==> src/rtl/layer_bias_rx_pkg.sv <==
// Shared sizing, FSM encoding and saturation limits for the layer-0 bias receiver.
package layer_bias_pkg;

    localparam int CH_NUM   = 16;
    localparam int BEAT_NUM = CH_NUM / 2;
    localparam int DW       = 32;
    localparam int CH_W     = $clog2(CH_NUM);
    localparam int BEAT_W   = $clog2(BEAT_NUM);

    localparam logic [BEAT_W-1:0] BEAT_LAST = BEAT_W'(BEAT_NUM - 1);

    localparam logic [DW-1:0] SAT_MAX = {1'b0, {(DW-1){1'b1}}};
    localparam logic [DW-1:0] SAT_MIN = {1'b1, {(DW-1){1'b0}}};

    typedef enum logic [1:0] {
        IDLE = 2'd0,
        LOAD = 2'd1,
        DONE = 2'd2
    } state_e;

endpackage

==> src/rtl/layer_bias_rx_if.sv <==
// Bias load stream: arm pulse plus a 64-bit valid/ready/last beat channel.
interface layer_bias_rx_if;
    import layer_bias_pkg::*;

    logic            load_start;
    logic [2*DW-1:0] bias_data;
    logic            bias_valid;
    logic            bias_last;
    logic            ready;

    modport master (
        output load_start,
        output bias_data,
        output bias_valid,
        output bias_last,
        input  ready
    );

    modport slave (
        input  load_start,
        input  bias_data,
        input  bias_valid,
        input  bias_last,
        output ready
    );

endinterface

==> src/rtl/layer_bias_rx_sat_add.sv <==
// Combinational signed add of two DW-bit words, clamped to the DW-bit signed range.
module bias_sat_add
    import layer_bias_pkg::*;
(
    input  logic [DW-1:0] i_a,
    input  logic [DW-1:0] i_b,
    output logic [DW-1:0] o_y
);

    logic [DW:0] w_sum;

    assign w_sum = {i_a[DW-1], i_a} + {i_b[DW-1], i_b};

    // The two top bits of the extended sum disagree exactly when DW bits overflow.
    always_comb begin
        o_y = w_sum[DW-1:0];
        if (w_sum[DW] != w_sum[DW-1])
            o_y = w_sum[DW] ? SAT_MIN : SAT_MAX;
    end

endmodule

==> src/rtl/layer_bias_rx.sv <==
// Receives the layer-0 bias stream into a per-channel register file and adds the
// selected bias to accumulator results through one saturating, registered stage.
module layer_bias_rx
    import layer_bias_pkg::*;
(
    input  logic                 sclk,
    input  logic                 s_rst_n,
    layer_bias_rx_if.slave       bias_if,
    input  logic [DW-1:0]        i_acc_data,
    input  logic                 i_acc_valid,
    input  logic [CH_W-1:0]      i_acc_ch,
    output logic [DW-1:0]        o_out_data,
    output logic                 o_out_valid,
    output logic                 o_bias_loaded,
    output logic                 o_load_err
);

    state_e                      r_state;
    state_e                      w_state_nxt;
    logic [BEAT_W-1:0]           r_cnt;
    logic [CH_NUM-1:0][DW-1:0]   r_bias;
    logic                        r_load_err;
    logic [DW-1:0]               r_out_data;
    logic                        r_out_valid;

    logic                        w_ready;
    logic                        w_accept;
    logic                        w_last_beat;
    logic                        w_frame_err;
    logic                        w_loaded;
    logic [DW-1:0]               w_bias_sel;
    logic [DW-1:0]               w_sum_sat;

    // A beat arriving together with load_start belongs to the aborted load.
    assign w_accept    = bias_if.bias_valid && w_ready && !bias_if.load_start;
    assign w_last_beat = (r_cnt == BEAT_LAST);
    assign w_frame_err = w_accept && (bias_if.bias_last != w_last_beat);

    always_ff @(posedge sclk or negedge s_rst_n) begin
        if (!s_rst_n)
            r_state <= IDLE;
        else
            r_state <= w_state_nxt;
    end

    always_comb begin
        w_state_nxt = r_state;
        w_ready     = 1'b0;
        w_loaded    = 1'b0;
        case (r_state)
            IDLE: ;
            LOAD: begin
                w_ready = 1'b1;
                if (w_accept) begin
                    if (bias_if.bias_last && w_last_beat)
                        w_state_nxt = DONE;
                    else if (bias_if.bias_last || w_last_beat)
                        w_state_nxt = IDLE;
                end
            end
            DONE: w_loaded = 1'b1;
            default: w_state_nxt = IDLE;
        endcase
        if (bias_if.load_start)
            w_state_nxt = LOAD;
    end

    always_ff @(posedge sclk or negedge s_rst_n) begin
        if (!s_rst_n) begin
            r_cnt      <= '0;
            r_load_err <= 1'b0;
        end else if (bias_if.load_start) begin
            r_cnt      <= '0;
            r_load_err <= 1'b0;
        end else begin
            if (w_accept)
                r_cnt <= r_cnt + 1'b1;
            if (w_frame_err)
                r_load_err <= 1'b1;
        end
    end

    // Malformed beats are still written; only bias_loaded protects consumers.
    always_ff @(posedge sclk or negedge s_rst_n) begin
        if (!s_rst_n) begin
            r_bias <= '0;
        end else if (w_accept) begin
            r_bias[{r_cnt, 1'b0}] <= bias_if.bias_data[DW-1:0];
            r_bias[{r_cnt, 1'b1}] <= bias_if.bias_data[2*DW-1:DW];
        end
    end

    assign w_bias_sel = r_bias[i_acc_ch];

    bias_sat_add u_sat_add (
        .i_a (i_acc_data),
        .i_b (w_bias_sel),
        .o_y (w_sum_sat)
    );

    always_ff @(posedge sclk or negedge s_rst_n) begin
        if (!s_rst_n) begin
            r_out_data  <= '0;
            r_out_valid <= 1'b0;
        end else begin
            r_out_valid <= i_acc_valid && w_loaded;
            if (i_acc_valid && w_loaded)
                r_out_data <= w_sum_sat;
        end
    end

    assign bias_if.ready = w_ready;
    assign o_out_data    = r_out_data;
    assign o_out_valid   = r_out_valid;
    assign o_bias_loaded = w_loaded;
    assign o_load_err    = r_load_err;

endmodule

==> src/flat_wrapper.sv <==
// flat-port wrapper written by rule: the top's interface ports become plain ports
module layer_bias_rx_flat import layer_bias_pkg::*;
  (sclk, s_rst_n, i_acc_data, i_acc_valid, i_acc_ch, o_out_data, o_out_valid, o_bias_loaded, o_load_err, bias_if_load_start, bias_if_bias_data, bias_if_bias_valid, bias_if_bias_last, bias_if_ready);
  layer_bias_rx_if bias_if_i ();
  input  logic sclk;
  input  logic s_rst_n;
  input  logic [DW-1:0] i_acc_data;
  input  logic i_acc_valid;
  input  logic [CH_W-1:0] i_acc_ch;
  output logic [DW-1:0] o_out_data;
  output logic o_out_valid;
  output logic o_bias_loaded;
  output logic o_load_err;
  input wire logic [$bits(bias_if_i.load_start)-1:0] bias_if_load_start;
  input wire logic [$bits(bias_if_i.bias_data)-1:0] bias_if_bias_data;
  input wire logic [$bits(bias_if_i.bias_valid)-1:0] bias_if_bias_valid;
  input wire logic [$bits(bias_if_i.bias_last)-1:0] bias_if_bias_last;
  output wire logic [$bits(bias_if_i.ready)-1:0] bias_if_ready;
  assign bias_if_i.load_start = bias_if_load_start;
  assign bias_if_i.bias_data = bias_if_bias_data;
  assign bias_if_i.bias_valid = bias_if_bias_valid;
  assign bias_if_i.bias_last = bias_if_bias_last;
  assign bias_if_ready = bias_if_i.ready;
  layer_bias_rx u_core (.sclk(sclk), .s_rst_n(s_rst_n), .bias_if(bias_if_i), .i_acc_data(i_acc_data), .i_acc_valid(i_acc_valid), .i_acc_ch(i_acc_ch), .o_out_data(o_out_data), .o_out_valid(o_out_valid), .o_bias_loaded(o_bias_loaded), .o_load_err(o_load_err));
endmodule
==> config.mk <==
export PLATFORM = ihp-sg13g2
export DESIGN_NAME = layer_bias_rx_flat
export DESIGN_NICKNAME = d
export VERILOG_FILES = /design/src/rtl/layer_bias_rx_pkg.sv /design/src/rtl/layer_bias_rx_if.sv /design/src/rtl/layer_bias_rx_sat_add.sv /design/src/rtl/layer_bias_rx.sv /design/src/flat_wrapper.sv
export SDC_FILE = /design/constraint.sdc
export NUM_CORES = 1
export LEC_CHECK = 0
export CORE_ASPECT_RATIO = 1.2
export CORE_MARGIN = 20
export CORE_UTILIZATION = 40
export CTS_BUF_LIST = sg13g2_buf_4
export DETAILED_ROUTE_END_ITERATION = 6
export DONT_BUFFER_PORTS = 1
export GPL_TIMING_DRIVEN = 1
export HOLD_SLACK_MARGIN = 0.12
export MAX_ROUTING_LAYER = Metal4
export PLACE_DENSITY = 0.59
export SETUP_SLACK_MARGIN = 0.15
export SLEW_MARGIN = 0
export SYNTH_ARGS = -nofsm -noshare
export SYNTH_HDL_FRONTEND = slang
export SYNTH_SLANG_ARGS = --single-unit
==> constraint.sdc <==
create_clock -name sclk -period 2.6 [get_ports sclk]
set_clock_uncertainty 0.1 [all_clocks]
set_input_delay 0.13 -clock sclk [delete_from_list [all_inputs] [get_ports sclk]]
set_output_delay 0.13 -clock sclk [all_outputs]
set_load 0.01 [all_outputs]
After elaboration in Yosys (flattened, before gate mapping)
Index checks and enable logic that the tools add are counted.
{ "op_classes": {"n_reduce_logical": 14, "muxes": 21, "n_eq_ne": 8, "add_sub_neg": 2, "magnitude_cmp": 5} }
{ "ops": {"columns": ["operator", "count"], "rows": [
  ["bitwise mux 512 bit", 2],
  ["demux 32 bit (select 3 bit)", 2],
  ["2-to-1 mux 32 bit", 5],
  ["binary-select mux 32 bit (select 4 bit)", 1],
  ["adder 32 x 32 -> 33 bit", 1],
  ["less-than comparator 4 x 5 -> 1 bit (second input constant)", 3],
  [">= comparator 4 x 1 -> 1 bit (second input constant)", 2],
  ["2-to-1 mux 2 bit", 4],
  ["logical AND 1 bit", 7],
  ["2-to-1 mux 3 bit", 2],
  ["2-to-1 mux 1 bit", 4],
  ["!= test 4 x 2 -> 1 bit (second input constant)", 1],
  ["case mux 2 bit (2 select lines)", 1],
  ["nonzero test 2 bit", 2],
  ["adder 3 x 1 -> 3 bit (second input constant)", 1],
  ["equality test 3 bit (second input constant)", 1],
  ["!= test 3 x 2 -> 1 bit (second input constant)", 1],
  ["AND reduction 3 bit", 1],
  ["equality test 2 x 1 -> 1 bit (second input constant)", 1],
  ["equality test 2 bit (second input constant)", 1],
  ["logical NOT 2 bit", 1],
  ["!= test 1 bit", 2],
  ["!= test 2 x 1 -> 1 bit (second input constant)", 1],
  ["OR reduction 2 bit", 1],
  ["other kinds (2)", 2]
]} }
{ "word_totals": {"word_cells": 71, "regBits": 551, "out_inout_bits": 36} }

Longest topological paths before layout
Gate-level depths: netlist of the first run.
{ "depth": {"depth_word": 7, "ltp_mapped": 24, "mapped_depth_nobuf": 15} }

Modules after synthesis
From an unflattened synthesis of the first run, not the netlist that was laid out.
{ "hier_totals": {"hier_cells": 1864, "area_unflattened_um2": 48750.5} }
{ "modules_own_cells": {"columns": ["module", "cells_per_inst", "n_inst", "seq_area_each_um2", "area_each_um2"], "rows": [
  ["layer_bias_rx", 1538, 1, 26992.8, 45415.6],
  ["bias_sat_add", 326, 1, 0.0, 3334.9]
]} }

Worst setup path after synthesis of the first run
No wires, ideal clock.
{ "synth_timing": {"path_kind": "input port to flip-flop", "startpoint": "input port i_acc_ch[2]", "endpoint": "register u_core.r_out_data[28], in the netlist u_core.o_out_data[28]", "arrival_ns": 2.319, "n_path_buf": 7, "required_ns": 2.373, "setup_slack_ns": 0.054, "stages": 22, "path_cell_list": "buf_4 > buf_16 > buf_8 > mux4_1 > mux2_1 > mux2_2 > xnor2_1 > nor4_1 > nand4_1 > a21oi_2 > o21ai_1 > a21oi_2 > nor2b_2 > a221oi_1 > nand3b_1 > buf_4 > or2_1 > buf_8 > buf_16 > buf_16 > nand2_2 > a22oi_1"} }
{ "synth_via": {"elab_chain_len": 5, "word_cells_on_any_way": 6} }
{ "synth_rtl": {"columns": ["item", "line_no", "source"], "rows": [
  ["from (decl)", "flat_wrapper.sv:9", "input logic [CH_W-1:0] i_acc_ch;"],
  ["binary-select mux 32 bit (select 4 bit) *", "layer_bias_rx.sv:93", "assign w_bias_sel = r_bias[i_acc_ch];"],
  ["2-to-1 mux 32 bit (implied by the code) *", "layer_bias_rx.sv:93", null],
  ["adder 32 x 32 -> 33 bit *", "layer_bias_rx_sat_add.sv:12", "assign w_sum = {i_a[DW-1], i_a} + {i_b[DW-1], i_b};"],
  ["2-to-1 mux 32 bit or != test 1 bit (tied branches)", "layer_bias_rx_sat_add.sv:18, layer_bias_rx_sat_add.sv:17", null],
  ["2-to-1 mux 32 bit *", "layer_bias_rx_sat_add.sv:17", "if (w_sum[DW] != w_sum[DW-1])"],
  ["to (signal assigned)", "layer_bias_rx.sv:108", "r_out_data <= w_sum_sat;"],
  ["to (decl)", "layer_bias_rx.sv:23", "logic [DW-1:0] r_out_data;"]
]} }
Every way passes the cells marked *; elsewhere a longest branch is shown, timed or not. The select of a mux whose other input is x is not followed.
A chain may end at the register's enable or synchronous reset.

Worst setup path in the final report of the first run
{ "layout_timing": {"startpoint": "register u_core.r_bias[297] (netlist name)", "endpoint": "register u_core.r_out_data[12], in the netlist u_core.o_out_data[12]"} }
{ "layout_via": {"elab_chain_len": 5, "word_cells_on_any_way": 6} }
{ "layout_rtl": {"columns": ["item", "line_no", "source"], "rows": [
  ["from (decl)", "layer_bias_rx.sv:21", "logic [CH_NUM-1:0][DW-1:0] r_bias;"],
  ["from (signal, indexed assignment)", "layer_bias_rx.sv:88", "r_bias[{r_cnt, 1'b0}] <= bias_if.bias_data[DW-1:0];"],
  ["from (signal, indexed assignment)", "layer_bias_rx.sv:89", "r_bias[{r_cnt, 1'b1}] <= bias_if.bias_data[2*DW-1:DW];"],
  ["binary-select mux 32 bit (select 4 bit) *", "layer_bias_rx.sv:93", null],
  ["2-to-1 mux 32 bit (implied by the code) *", "layer_bias_rx.sv:93", null],
  ["adder 32 x 32 -> 33 bit *", "layer_bias_rx_sat_add.sv:12", null],
  ["2-to-1 mux 32 bit or != test 1 bit (tied branches)", "layer_bias_rx_sat_add.sv:18, layer_bias_rx_sat_add.sv:17", null],
  ["2-to-1 mux 32 bit *", "layer_bias_rx_sat_add.sv:17", null]
]} }
Marks and branches as above.

==> impl_results.md, run 1 <==
- Outcome: finished, violations left
- Failing checks: max-fanout violations
- I/O pins: 142
- Reg-to-reg slack, setup: 0.09 ns
- Avg Vias per Cell: 6.940
- Global Route Usage Sum: 0.1148
- Detailed Place HPWL: 69.08 mm
- Initial antenna violation count: 7
- Sequential area share after synthesis: 0.5393
- Largest net degree at the start of global routing: 130
- Total power: 19.73 mW
- Tapcells: 0
- Via count: 17060
- CTS root buffer: buf_4
- DRT antenna net count: 0
- Worst-Margin Slew: 0.3747 ns
- Hold Path Cell Cnt: 4
- Row count: 101
- Worst Hold Class: input port to register
- Grt total ovfl: 0
- Yosys warnings: 1
- #FFs+latches synth: 551
- Worst vdd ir: 4.590 mV
- RSZ-0062 raised after global routing: yes
- CTS max path bufs: 3
- Layout area overhead: 10.34%
- Max cap viols: 0
- Worst flop-to-flop path startpoint: u_core.r_bias[297]
- CTS clk-pin slew, worst paths: 0.05 ns
- Max-fanout violation count: 1
- Hold Path Sink: u_core.o_out_data[1]
- Syn Inst Count: 1990
- Post-synth cell types: 38
- R2R Path End: u_core.o_out_data[12]
- Worst Hold Launch: i_acc_ch[0]
- CP max FO: 7
- Wire per inst: 41.33 um
- H-Tree Depth: 4
- Worst skew pair latency: 0.52 ns
- Worst Reg2Reg Path Length in Cells: 17
- DRT iter0 DRCs: 650
- Routed WL: 101.6 mm
- Cells after DPL: 2092
- Data required, critical path: 2.87 ns
- First-pass GRT wire length: 149.2 mm
- Net Count, Synth: 2096
- Top-area cell type share of the netlist area: 0.5393
- CTS tree: built
- Die area: 0.1551 mm^2
- Critical Path End Type: register
- Drt pass-1 iters: 5
- Setup TNS: 0 ns
- Fin. max-slew vios: 0
- PortBufs: 0
- Tcrit/Tclk final: 0.9659
- Syn Area/Cell: 25.15 um^2
- WS Path Type: register to register
- Synth area leader: dfrbpq_1
- Share of cells above drive strength 1: 0.1022
- Core Region: 0.1231 mm^2
- CTS buffer count: 110
- Vias in the first global route: 18730
- Max Clk Rate: 398.2 MHz
- CP Data Arrival Time: 2.78 ns
- Clk sinks: 551
- RePlAce Congestion: 0.6004
- Die W: 362.9 um
- Final Non-Filler Cells: 2458
- Area of the mapped netlist: 0.05005 mm^2
- Initial Util: 0.4064
- Fin. Hold Viols: 0
- DRC Markers: 0
- Minimum clock period: 2.511 ns
- Ranking of synthesized cells by area: dfrbpq_1 54%, mux2_1 21%, mux4_1 10%
- Fillers: 6894
- Final net count: 2513
- Die height: 427.5 um
- CP startpoint kind: register
- Rel. slew slack: 0.8506
- Leakage: 4606 nW
- Main synth FF type: dfrbpq_1
- Finish-stage setup viols: 0
- Power density cells: 357.3 mW/mm^2
-- through the flow --
step | cell area, um^2 | setup WS [ns] | hold slack (ns) | util
after global routing | 55230 | -0.1313 | 0.1169 | 0.4485
after detailed placement | 50310 | -0.4120 | 0.09349 | 0.4086
after CTS | 54420 | 0.1065 | 0.1244 | 0.4419
final | 55230 | 0.08861 | 0.01573 | 0.4485
after floorplan | 50270 | 0.1233 | 0.1270 | -
after global placement | 49810 | -0.4330 | 0.08742 | 0.4045
-- critical path, stage by stage (launching register included) --
cell and delay, ns:
dfrbpq_2 0.19, mux2_1 0.12, mux4_1 0.20, mux2_2 0.19, a21oi_2 0.09, a221oi_1 0.09, a221oi_1 0.25, o21ai_1 0.14
o21ai_1 0.11, buf_2 0.11, a21oi_2 0.06, nor2b_2 0.06, a221oi_1 0.04, nand3b_1 0.17, or2_2 0.24, buf_8 0.12
nand2_2 0.03, a22oi_1 0.07
-- cells in the mapped netlist, drive strengths merged (8+ instances only) --
library cell and n:
xnor2 40, and2 24, a21o 10, nand4 8, mux4 137, nor2b 21, a221oi 12, xor2 18
mux2 581, nor2 42, nor3 17, o21ai 31, a22oi 44, inv 56, a21oi 28, nand2 70
nand3 17, or3 8, buf 224, or2 18, nand2b 10, dfrbpq 551
-- cells by family after synthesis --
group | after synthesis | synth area share
compound gates | 125 | 0.02647
buf+inv | 280 | 0.05558
flops | 551 | 0.5393
simple gates | 258 | 0.04677
mux | 718 | 0.3150
xor+xnor | 58 | 0.01682
-- repair_timing --
action | in CTS | in global routing
gates resized for setup | 19 | 30
setup buffers | 14 | 15
pin swaps | 16 | 22
hold buffers | 121 | 20
endpoints found under the hold margin | 561 | 85
setup endpoints to repair | 32 | 32
-- where the power goes --
part	internal (mW)	total (mW)	switching, mW
registers	12.9	13.3	0.400
logic	1.62	2.66	1.05
clock network	1.66	3.74	2.08
-- layout make-up --
class	count	area (um^2)	area share
Clock buffer	113	1640	0.02970
Inverter	56	312.1	0.005651
Timing Repair Buffer	529	5570	0.1009
Clock inverter	47	279.4	0.005059
Sequential cell	551	27000	0.4890
Antenna cell	3	16.33	0.0002957
Multi-Input combinational cell	1159	20400	0.3695
-- per-layer routing --
metal | routed length (um) | global-route usage | vias to the layer above
Metal5 | 0 | - | -
Metal4 | 1320 | 0.0006232 | 0
Metal3 | 45730 | 0.1353 | 164
Metal2 | 54540 | 0.2033 | 8251
Metal1 | - | - | 8643
-- flip-flops by register name, summed over array words and instances (netlist names) --
| register | flops |
|---|---|
| u_core.o_load_err | 1 |
| u_core.o_out_data | 32 |
| u_core.o_out_valid | 1 |
| u_core.r_bias | 512 |
| u_core.r_cnt | 3 |
| u_core.r_state | 2 |
-- worst max-delay path by stage --
stage,from,to,slack (ns),cells after the start
6_report,u_core.r_bias[297],u_core.o_out_data[12],0.09,17
5_1_grt,u_core.r_bias[297],u_core.o_out_data[0],-0.13,17
4_1_cts,u_core.r_bias[297],u_core.o_out_data[12],0.11,17
3_5_place_dp,i_acc_ch[3],u_core.o_out_data[12],-0.41,16
3_3_place_gp,i_acc_ch[2],u_core.o_out_data[0],-0.43,17
2_1_floorplan,i_acc_ch[1],u_core.o_out_data[20],0.12,23
-- layout by cell type (no fill, tap or decap), types with 42 or more instances in the layout --
cell type	n
buf_2	42
nand2_1	42
dlygate4sd3_1	141
inv_1	92
buf_1	321
mux4_1	137
mux2_1	572
buf_4	119
a22oi_1	44
dfrbpq_1	545
Power figures use the tool's default switching activity.
==> run 2, diff against run 1 <==
- ABC_AREA: unset -> 1
==> impl_results.md, run 2 <==
- CP max stage delay: 0.21 ns
- Hold slack: -0.2677 ns
- CP max FO: 2
- Tapcells: 0
- CTS root buffer: buf_4
- DRC Markers: 0
- XOR/XNOR Fraction of Synth Area: 0.008547
- Fin. Hold Viols: 175
- Most common cell after layout, fill and taps aside: nand2_1
- Tcrit/Tclk final: 1.413
- Cells after DPL: 3637
- Top-area cell type share of the netlist area: 0.5298
- Area of the mapped netlist: 0.05095 mm^2
- RSZ-0062 raised after global routing: yes
- Row count: 102
- Compound-Gate Fraction of Synth Area: 0.1564
- Synth top cells by count: 656 x nand2_1, 633 x o21ai_1, 551 x dfrbpq_1
- Sequential area share after synthesis: 0.5298
- Die height: 431.0 um
- Core Region: 0.1255 mm^2
- Post-synthesis simple-gate area fraction: 0.2196
- CTS tree: built
- Die area: 0.1576 mm^2
- RePlAce Congestion: 0.5933
- Main synth FF type: dfrbpq_1
- WL Metal4: 2.573 mm
- Dpl cell area: 0.05305 mm^2
- Largest Register: u_core.r_bias
- CTS clk-pin slew, worst paths: 0.05 ns
- CTS max path bufs: 3
- Clk sinks: 551
- Setup WS post-layout: -1.073 ns
- Grt total ovfl: 0
- Syn Area/Cell: 15.44 um^2
- DRT antenna net count: 0
- Most frequent cells in the layout: 644 x nand2_1, 633 x o21ai_1, 606 x buf_1
- Worst-Margin Slew: 1.288 ns
- Minimum clock period: 3.673 ns
- #FFs+latches synth: 551
- Failing checks: negative hold slack, max-fanout violations, negative setup slack
- Wire per inst: 27.40 um
- Metal3 wire len: 51.52 mm
- CTS buffer count: 114
- Power density cells: 385.1 mW/mm^2
- I/O pins: 142
- Metal2 wire length: 62.19 mm
- R2R Path End: u_core.o_out_data[7]
- Max Clk Rate: 272.3 MHz
- CP startpoint kind: register
- Share of cells above drive strength 1: 0.1065
- Data required, critical path: 2.92 ns
- Finish-stage setup viols: 32
- Max cap viols: 0
- Layout area overhead: 19.85%
- CP Data Arrival Time: 3.99 ns
- Post-route design area: 0.06106 mm^2
- Final Non-Filler Cells: 4244
- Worst Hold Class: input port to asynchronous set/reset pin
- Main combinational cell family by area after synthesis: simple AND/OR/NAND/NOR gates
- Reg-to-reg slack, setup: -1.07 ns
- Pre-CTS setup slack: -1.042 ns
- Critical Path End Type: register
- Final net count: 4279
- Via count: 25250
- Mux contribution to synthesized area: 0
- Worst vdd ir: 10.76 mV
- Final core utilization: 0.4867
- Slowest CP cell: dfrbpq_2
- H-Tree Depth: 4
- WS Path Type: register to register
- Die W: 365.8 um
- Initial antenna violation count: 1
- PortBufs: 0
- Global Route Usage Sum: 0.1299
- Largest net degree at the start of global routing: 552
- First-pass GRT wire length: 175.7 mm
- DRT iter0 DRCs: 1099
- Max reg flops: 512
- Ranking of synthesized cells by area: dfrbpq_1 53%, o21ai_1 11%, nand2_1 9.3%
- Most common cell in the synthesized netlist: nand2_1
- Initial Util: 0.4060
- Synth area leader: dfrbpq_1
- Drt pass-1 iters: 5
- Routed WL: 116.3 mm
- Leakage: 4356 nW
- Max-fanout violation count: 4
- Rel. slew slack: 0.4865
- Worst flop-to-flop path startpoint: u_core.r_bias[416]
- Syn Inst Count: 3300
- Detailed Place HPWL: 74.38 mm
- Avg Vias per Cell: 5.948
- Fin. max-slew vios: 0
- Worst skew pair latency: 0.56 ns
- Cell mode on critical path: buf_1
- Vias in the first global route: 25330
- Worst Reg2Reg Path Length in Cells: 41
- Post-synth cell types: 33
- Outcome: finished, violations left
- Net Count, Synth: 3406
- Yosys warnings: 1
## run 2: worst max path at each step
| stage | cells after the start | startpoint | slack (ns) | to |
|---|---|---|---|---|
| after global routing | 42 | u_core.r_bias[449] | -1.28 | u_core.o_out_data[7] |
| after CTS | 37 | u_core.r_bias[416] | -0.59 | u_core.o_out_data[8] |
| after detailed placement | 37 | i_acc_ch[2] | -1.04 | u_core.o_out_data[26] |
| after global placement | 37 | i_acc_ch[2] | -0.97 | u_core.o_out_data[20] |
| after floorplan | 39 | i_acc_ch[2] | -0.19 | u_core.o_out_data[14] |
| final | 41 | u_core.r_bias[416] | -1.07 | u_core.o_out_data[7] |
## run 2: routing by layer
layer	global-route usage	part of all wire	vias up
Metal1	-	-	13090
Metal2	0.2318	0.53	11760
Metal3	0.1509	0.44	402
Metal4	0.001820	0.022	0
Metal5	-	0	-
## run 2: area by class of cell
cell class	count	area, um^2
Antenna cell	1	5.443
Clock inverter	57	342.9
Inverter	257	1450
Clock buffer	129	1872
Fill cell	7466	64410
Multi-Input combinational cell	2247	19680
Sequential cell	551	26990
Timing Repair Buffer	1002	10710
## run 2: cells by family (layout without fill, tap and decap cells)
logic type / count (synthesis) / in the layout
other: 0 / 1
xor gates and xnor gates: 30 / 30
and+or+nand+nor: 1360 / 1360
AOI/OAI and AO/OA: 857 / 857
buffers and inverters: 502 / 1445
DFF: 551 / 551
## run 2: power breakdown
part | switching (mW) | total, mW | internal (mW)
combinational | 2.12 | 4.34 | 2.22
sequential | 0.675 | 15.1 | 14.4
clock | 2.19 | 4.09 | 1.89
## run 2: worst max-delay path: cells and delay by family (launching register included)
family,cells,cell delay [ns]
flip-flops,1,0.21
XOR/XNOR,1,0.13
AND/OR/NAND/NOR,12,0.99
AO/OA/AOI/OAI,2,0.25
buffers and inverters,26,1.90
## run 2: per-stage QoR
step	power, mW	TNS [ns]
2_1_floorplan	17.64	-5.902
3_3_place_gp	18.74	-30.16
3_5_place_dp	18.83	-32.35
4_1_cts	23.28	-21.46
5_1_grt	24.57	-34.02
6_report	23.52	-24.90
## run 2: timing repair
action                     CTS  global route
hold buffers               223            25
setup buffers              158            14
setup endpoints to repair   32           215
resized for setup           11            87
pin swaps                   38            33
hold endpoints to repair   551           159
==> run 3, diff against run 2 <==
- SYNTH_HIERARCHICAL: unset -> 1
==> impl_results.md, run 3 <==
- Slowest CP cell: dfrbpq_1
- CTS max path bufs: 3
- Post-route design area: 0.06199 mm^2
- Sequential area share after synthesis: 0.5140
- Critical Path End Type: register
- Yosys warnings: 5
- Drt pass-1 iters: 5
- Row count: 104
- DRT iter0 DRCs: 1333
- Cell mode on critical path: buf_1
- DRC Markers: 0
- Synth top cells by count: 963 x nand2_1, 551 x dfrbpq_1, 525 x o21ai_1
- Wire per inst: 28.38 um
- PortBufs: 0
- Minimum clock period: 3.459 ns
- First-pass GRT wire length: 193.2 mm
- Most frequent cells in the layout: 924 x nand2_1, 741 x buf_1, 550 x dfrbpq_1
- Hold slack: 0.1546 ns
- Final Non-Filler Cells: 4522
- Tcrit/Tclk final: 1.331
- Outcome: finished, violations left
- Global Route Usage Sum: 0.1399
- Top-area cell type share of the netlist area: 0.5140
- Worst-Margin Slew: 0.5833 ns
- Most common cell in the synthesized netlist: nand2_1
- Via count: 26800
- Largest Register: u_core/r_bias
- Rel. slew slack: 0.7674
- Pre-CTS setup slack: -0.9813 ns
- Detailed Place HPWL: 89.54 mm
- Largest net degree at the start of global routing: 245
- Number of buffers and inverters on the critical path: 35
- Failing checks: max-fanout violations, negative setup slack
- Main synth FF type: dfrbpq_1
- CP startpoint kind: register
- Die area: 0.1620 mm^2
- Synth area leader: dfrbpq_1
- Cells after DPL: 4006
- CP max FO: 2
- Net Count, Synth: 3628
- RePlAce Congestion: 0.5961
- Worst vdd ir: 8.509 mV
- Ranking of synthesized cells by area: dfrbpq_1 51%, nand2_1 13%, o21ai_1 9.1%
- #FFs+latches synth: 551
- Max-fanout violation count: 1
- Final core utilization: 0.4775
- Max Clk Rate: 289.1 MHz
- Max cap viols: 0
- Setup WS post-layout: -0.8594 ns
- WS Path Type: register to register
- Max reg flops: 512
- Top Family by Delay on Critical Path: buffers and inverters
- CTS buffer count: 111
- H-Tree Depth: 4
- Die height: 436.9 um
- RSZ-0062 raised after global routing: yes
- CTS clk-pin slew, worst paths: 0.05 ns
- Core Region: 0.1298 mm^2
- Initial Util: 0.4045
- Initial antenna violation count: 4
- Post-synth cell types: 29
- Data required, critical path: 2.92 ns
- Worst skew pair latency: 0.55 ns
- Layout area overhead: 18.04%
- Dpl cell area: 0.05538 mm^2
- Grt total ovfl: 0
- CP Data Arrival Time: 3.78 ns
- I/O pins: 142
- Finish-stage setup viols: 32
- Vias in the first global route: 27090
- Die W: 370.8 um
- CTS tree: built
- Syn Inst Count: 3522
- Fin. max-slew vios: 0
- Most common cell after layout, fill and taps aside: nand2_1
- Share of cells above drive strength 1: 0.07548
- Power density cells: 379.0 mW/mm^2
- Routed WL: 128.4 mm
- CP max stage delay: 0.20 ns
- DRT antenna net count: 0
- Leakage: 4528 nW
- Worst Hold Class: input port to register
- Avg Vias per Cell: 5.927
- CTS root buffer: buf_4
- Area of the mapped netlist: 0.05252 mm^2
- Tapcells: 0
- Fin. Hold Viols: 0
- Syn Area/Cell: 14.91 um^2
- Final net count: 4569
- Clk sinks: 551
## run 3: final timing paths
| path | start | to | slack (ns) | cells past startpoint |
|---|---|---|---|---|
| worst max-delay path | u_core/r_bias[64] | u_core/o_out_data[0] | -0.86 | 44 |
| max in group asynchronous | s_rst_n | u_core/r_bias[328] | 1.20 | 7 |
| min in group asynchronous | s_rst_n | u_core/r_bias[470] | 0.25 | 4 |
| worst min-delay path | i_acc_ch[3] | u_core/o_out_data[2] | 0.15 | 8 |
| worst min register to register | u_core/r_bias[149] | u_core/r_bias[149] | 0.19 | 2 |
| worst max register to register | u_core/r_bias[64] | u_core/o_out_data[0] | -0.86 | 44 |
## run 3: layer usage
metal / wire [um] / global-route usage / vias to the layer above / part of all wire
Metal1: - / - / 13720 / -
Metal2: 63250 / 0.2360 / 12470 / 0.49
Metal3: 60810 / 0.1734 / 610 / 0.47
Metal4: 4291 / 0.001899 / 0 / 0.033
Metal5: 0 / - / - / 0
## run 3: cell families (layout without fill, tap and decap cells)
logic type / after synthesis / after routing / synth area share
simple gates: 1743 / 1743 / 0.2667
compound gates: 624 / 624 / 0.1081
flops: 551 / 551 / 0.5140
buf+inv: 548 / 1544 / 0.09349
mux: 32 / 32 / 0.01106
xor+xnor: 24 / 24 / 0.006633
other cells: 0 / 4 / 0
## run 3: tightest hold or removal path: cells and delay by family
family | cells | cell delay, ns
AND/OR/NAND/NOR | 4 | 0.22
multiplexers | 1 | 0.10
buffers and inverters | 1 | 0.08
XOR/XNOR | 2 | 0.19
## run 3: metrics by stage
stage | TNS (ns) | total power, mW
6_report | -19.36 | 23.50
3_5_place_dp | -30.49 | 19.20
3_3_place_gp | -27.34 | 19.11
4_1_cts | -14.89 | 23.37
2_1_floorplan | -13.40 | 17.75
5_1_grt | -31.95 | 24.54
## run 3: layout make-up
| type | count | area, um^2 |
|---|---|---|
| Inverter | 303 | 1687 |
| Sequential cell | 551 | 26990 |
| Timing Repair Buffer | 1073 | 10550 |
| Fill cell | 7845 | 67830 |
| Clock buffer | 113 | 1640 |
| Clock inverter | 55 | 335.7 |
| Antenna cell | 4 | 21.77 |
| Multi-Input combinational cell | 2423 | 20770 |
## run 3: what timing repair did
item	in CTS	in global routing
setup endpoints to repair	32	32
pin swaps	18	9
gates resized for setup	35	32
hold buffers	194	15
hold endpoints to repair	587	45
setup buffers	126	4
## run 3: where the power goes
group	internal (mW)	switching, mW
clock	1.67	2.14
combinational	2.27	2.39
sequential	14.4	0.643
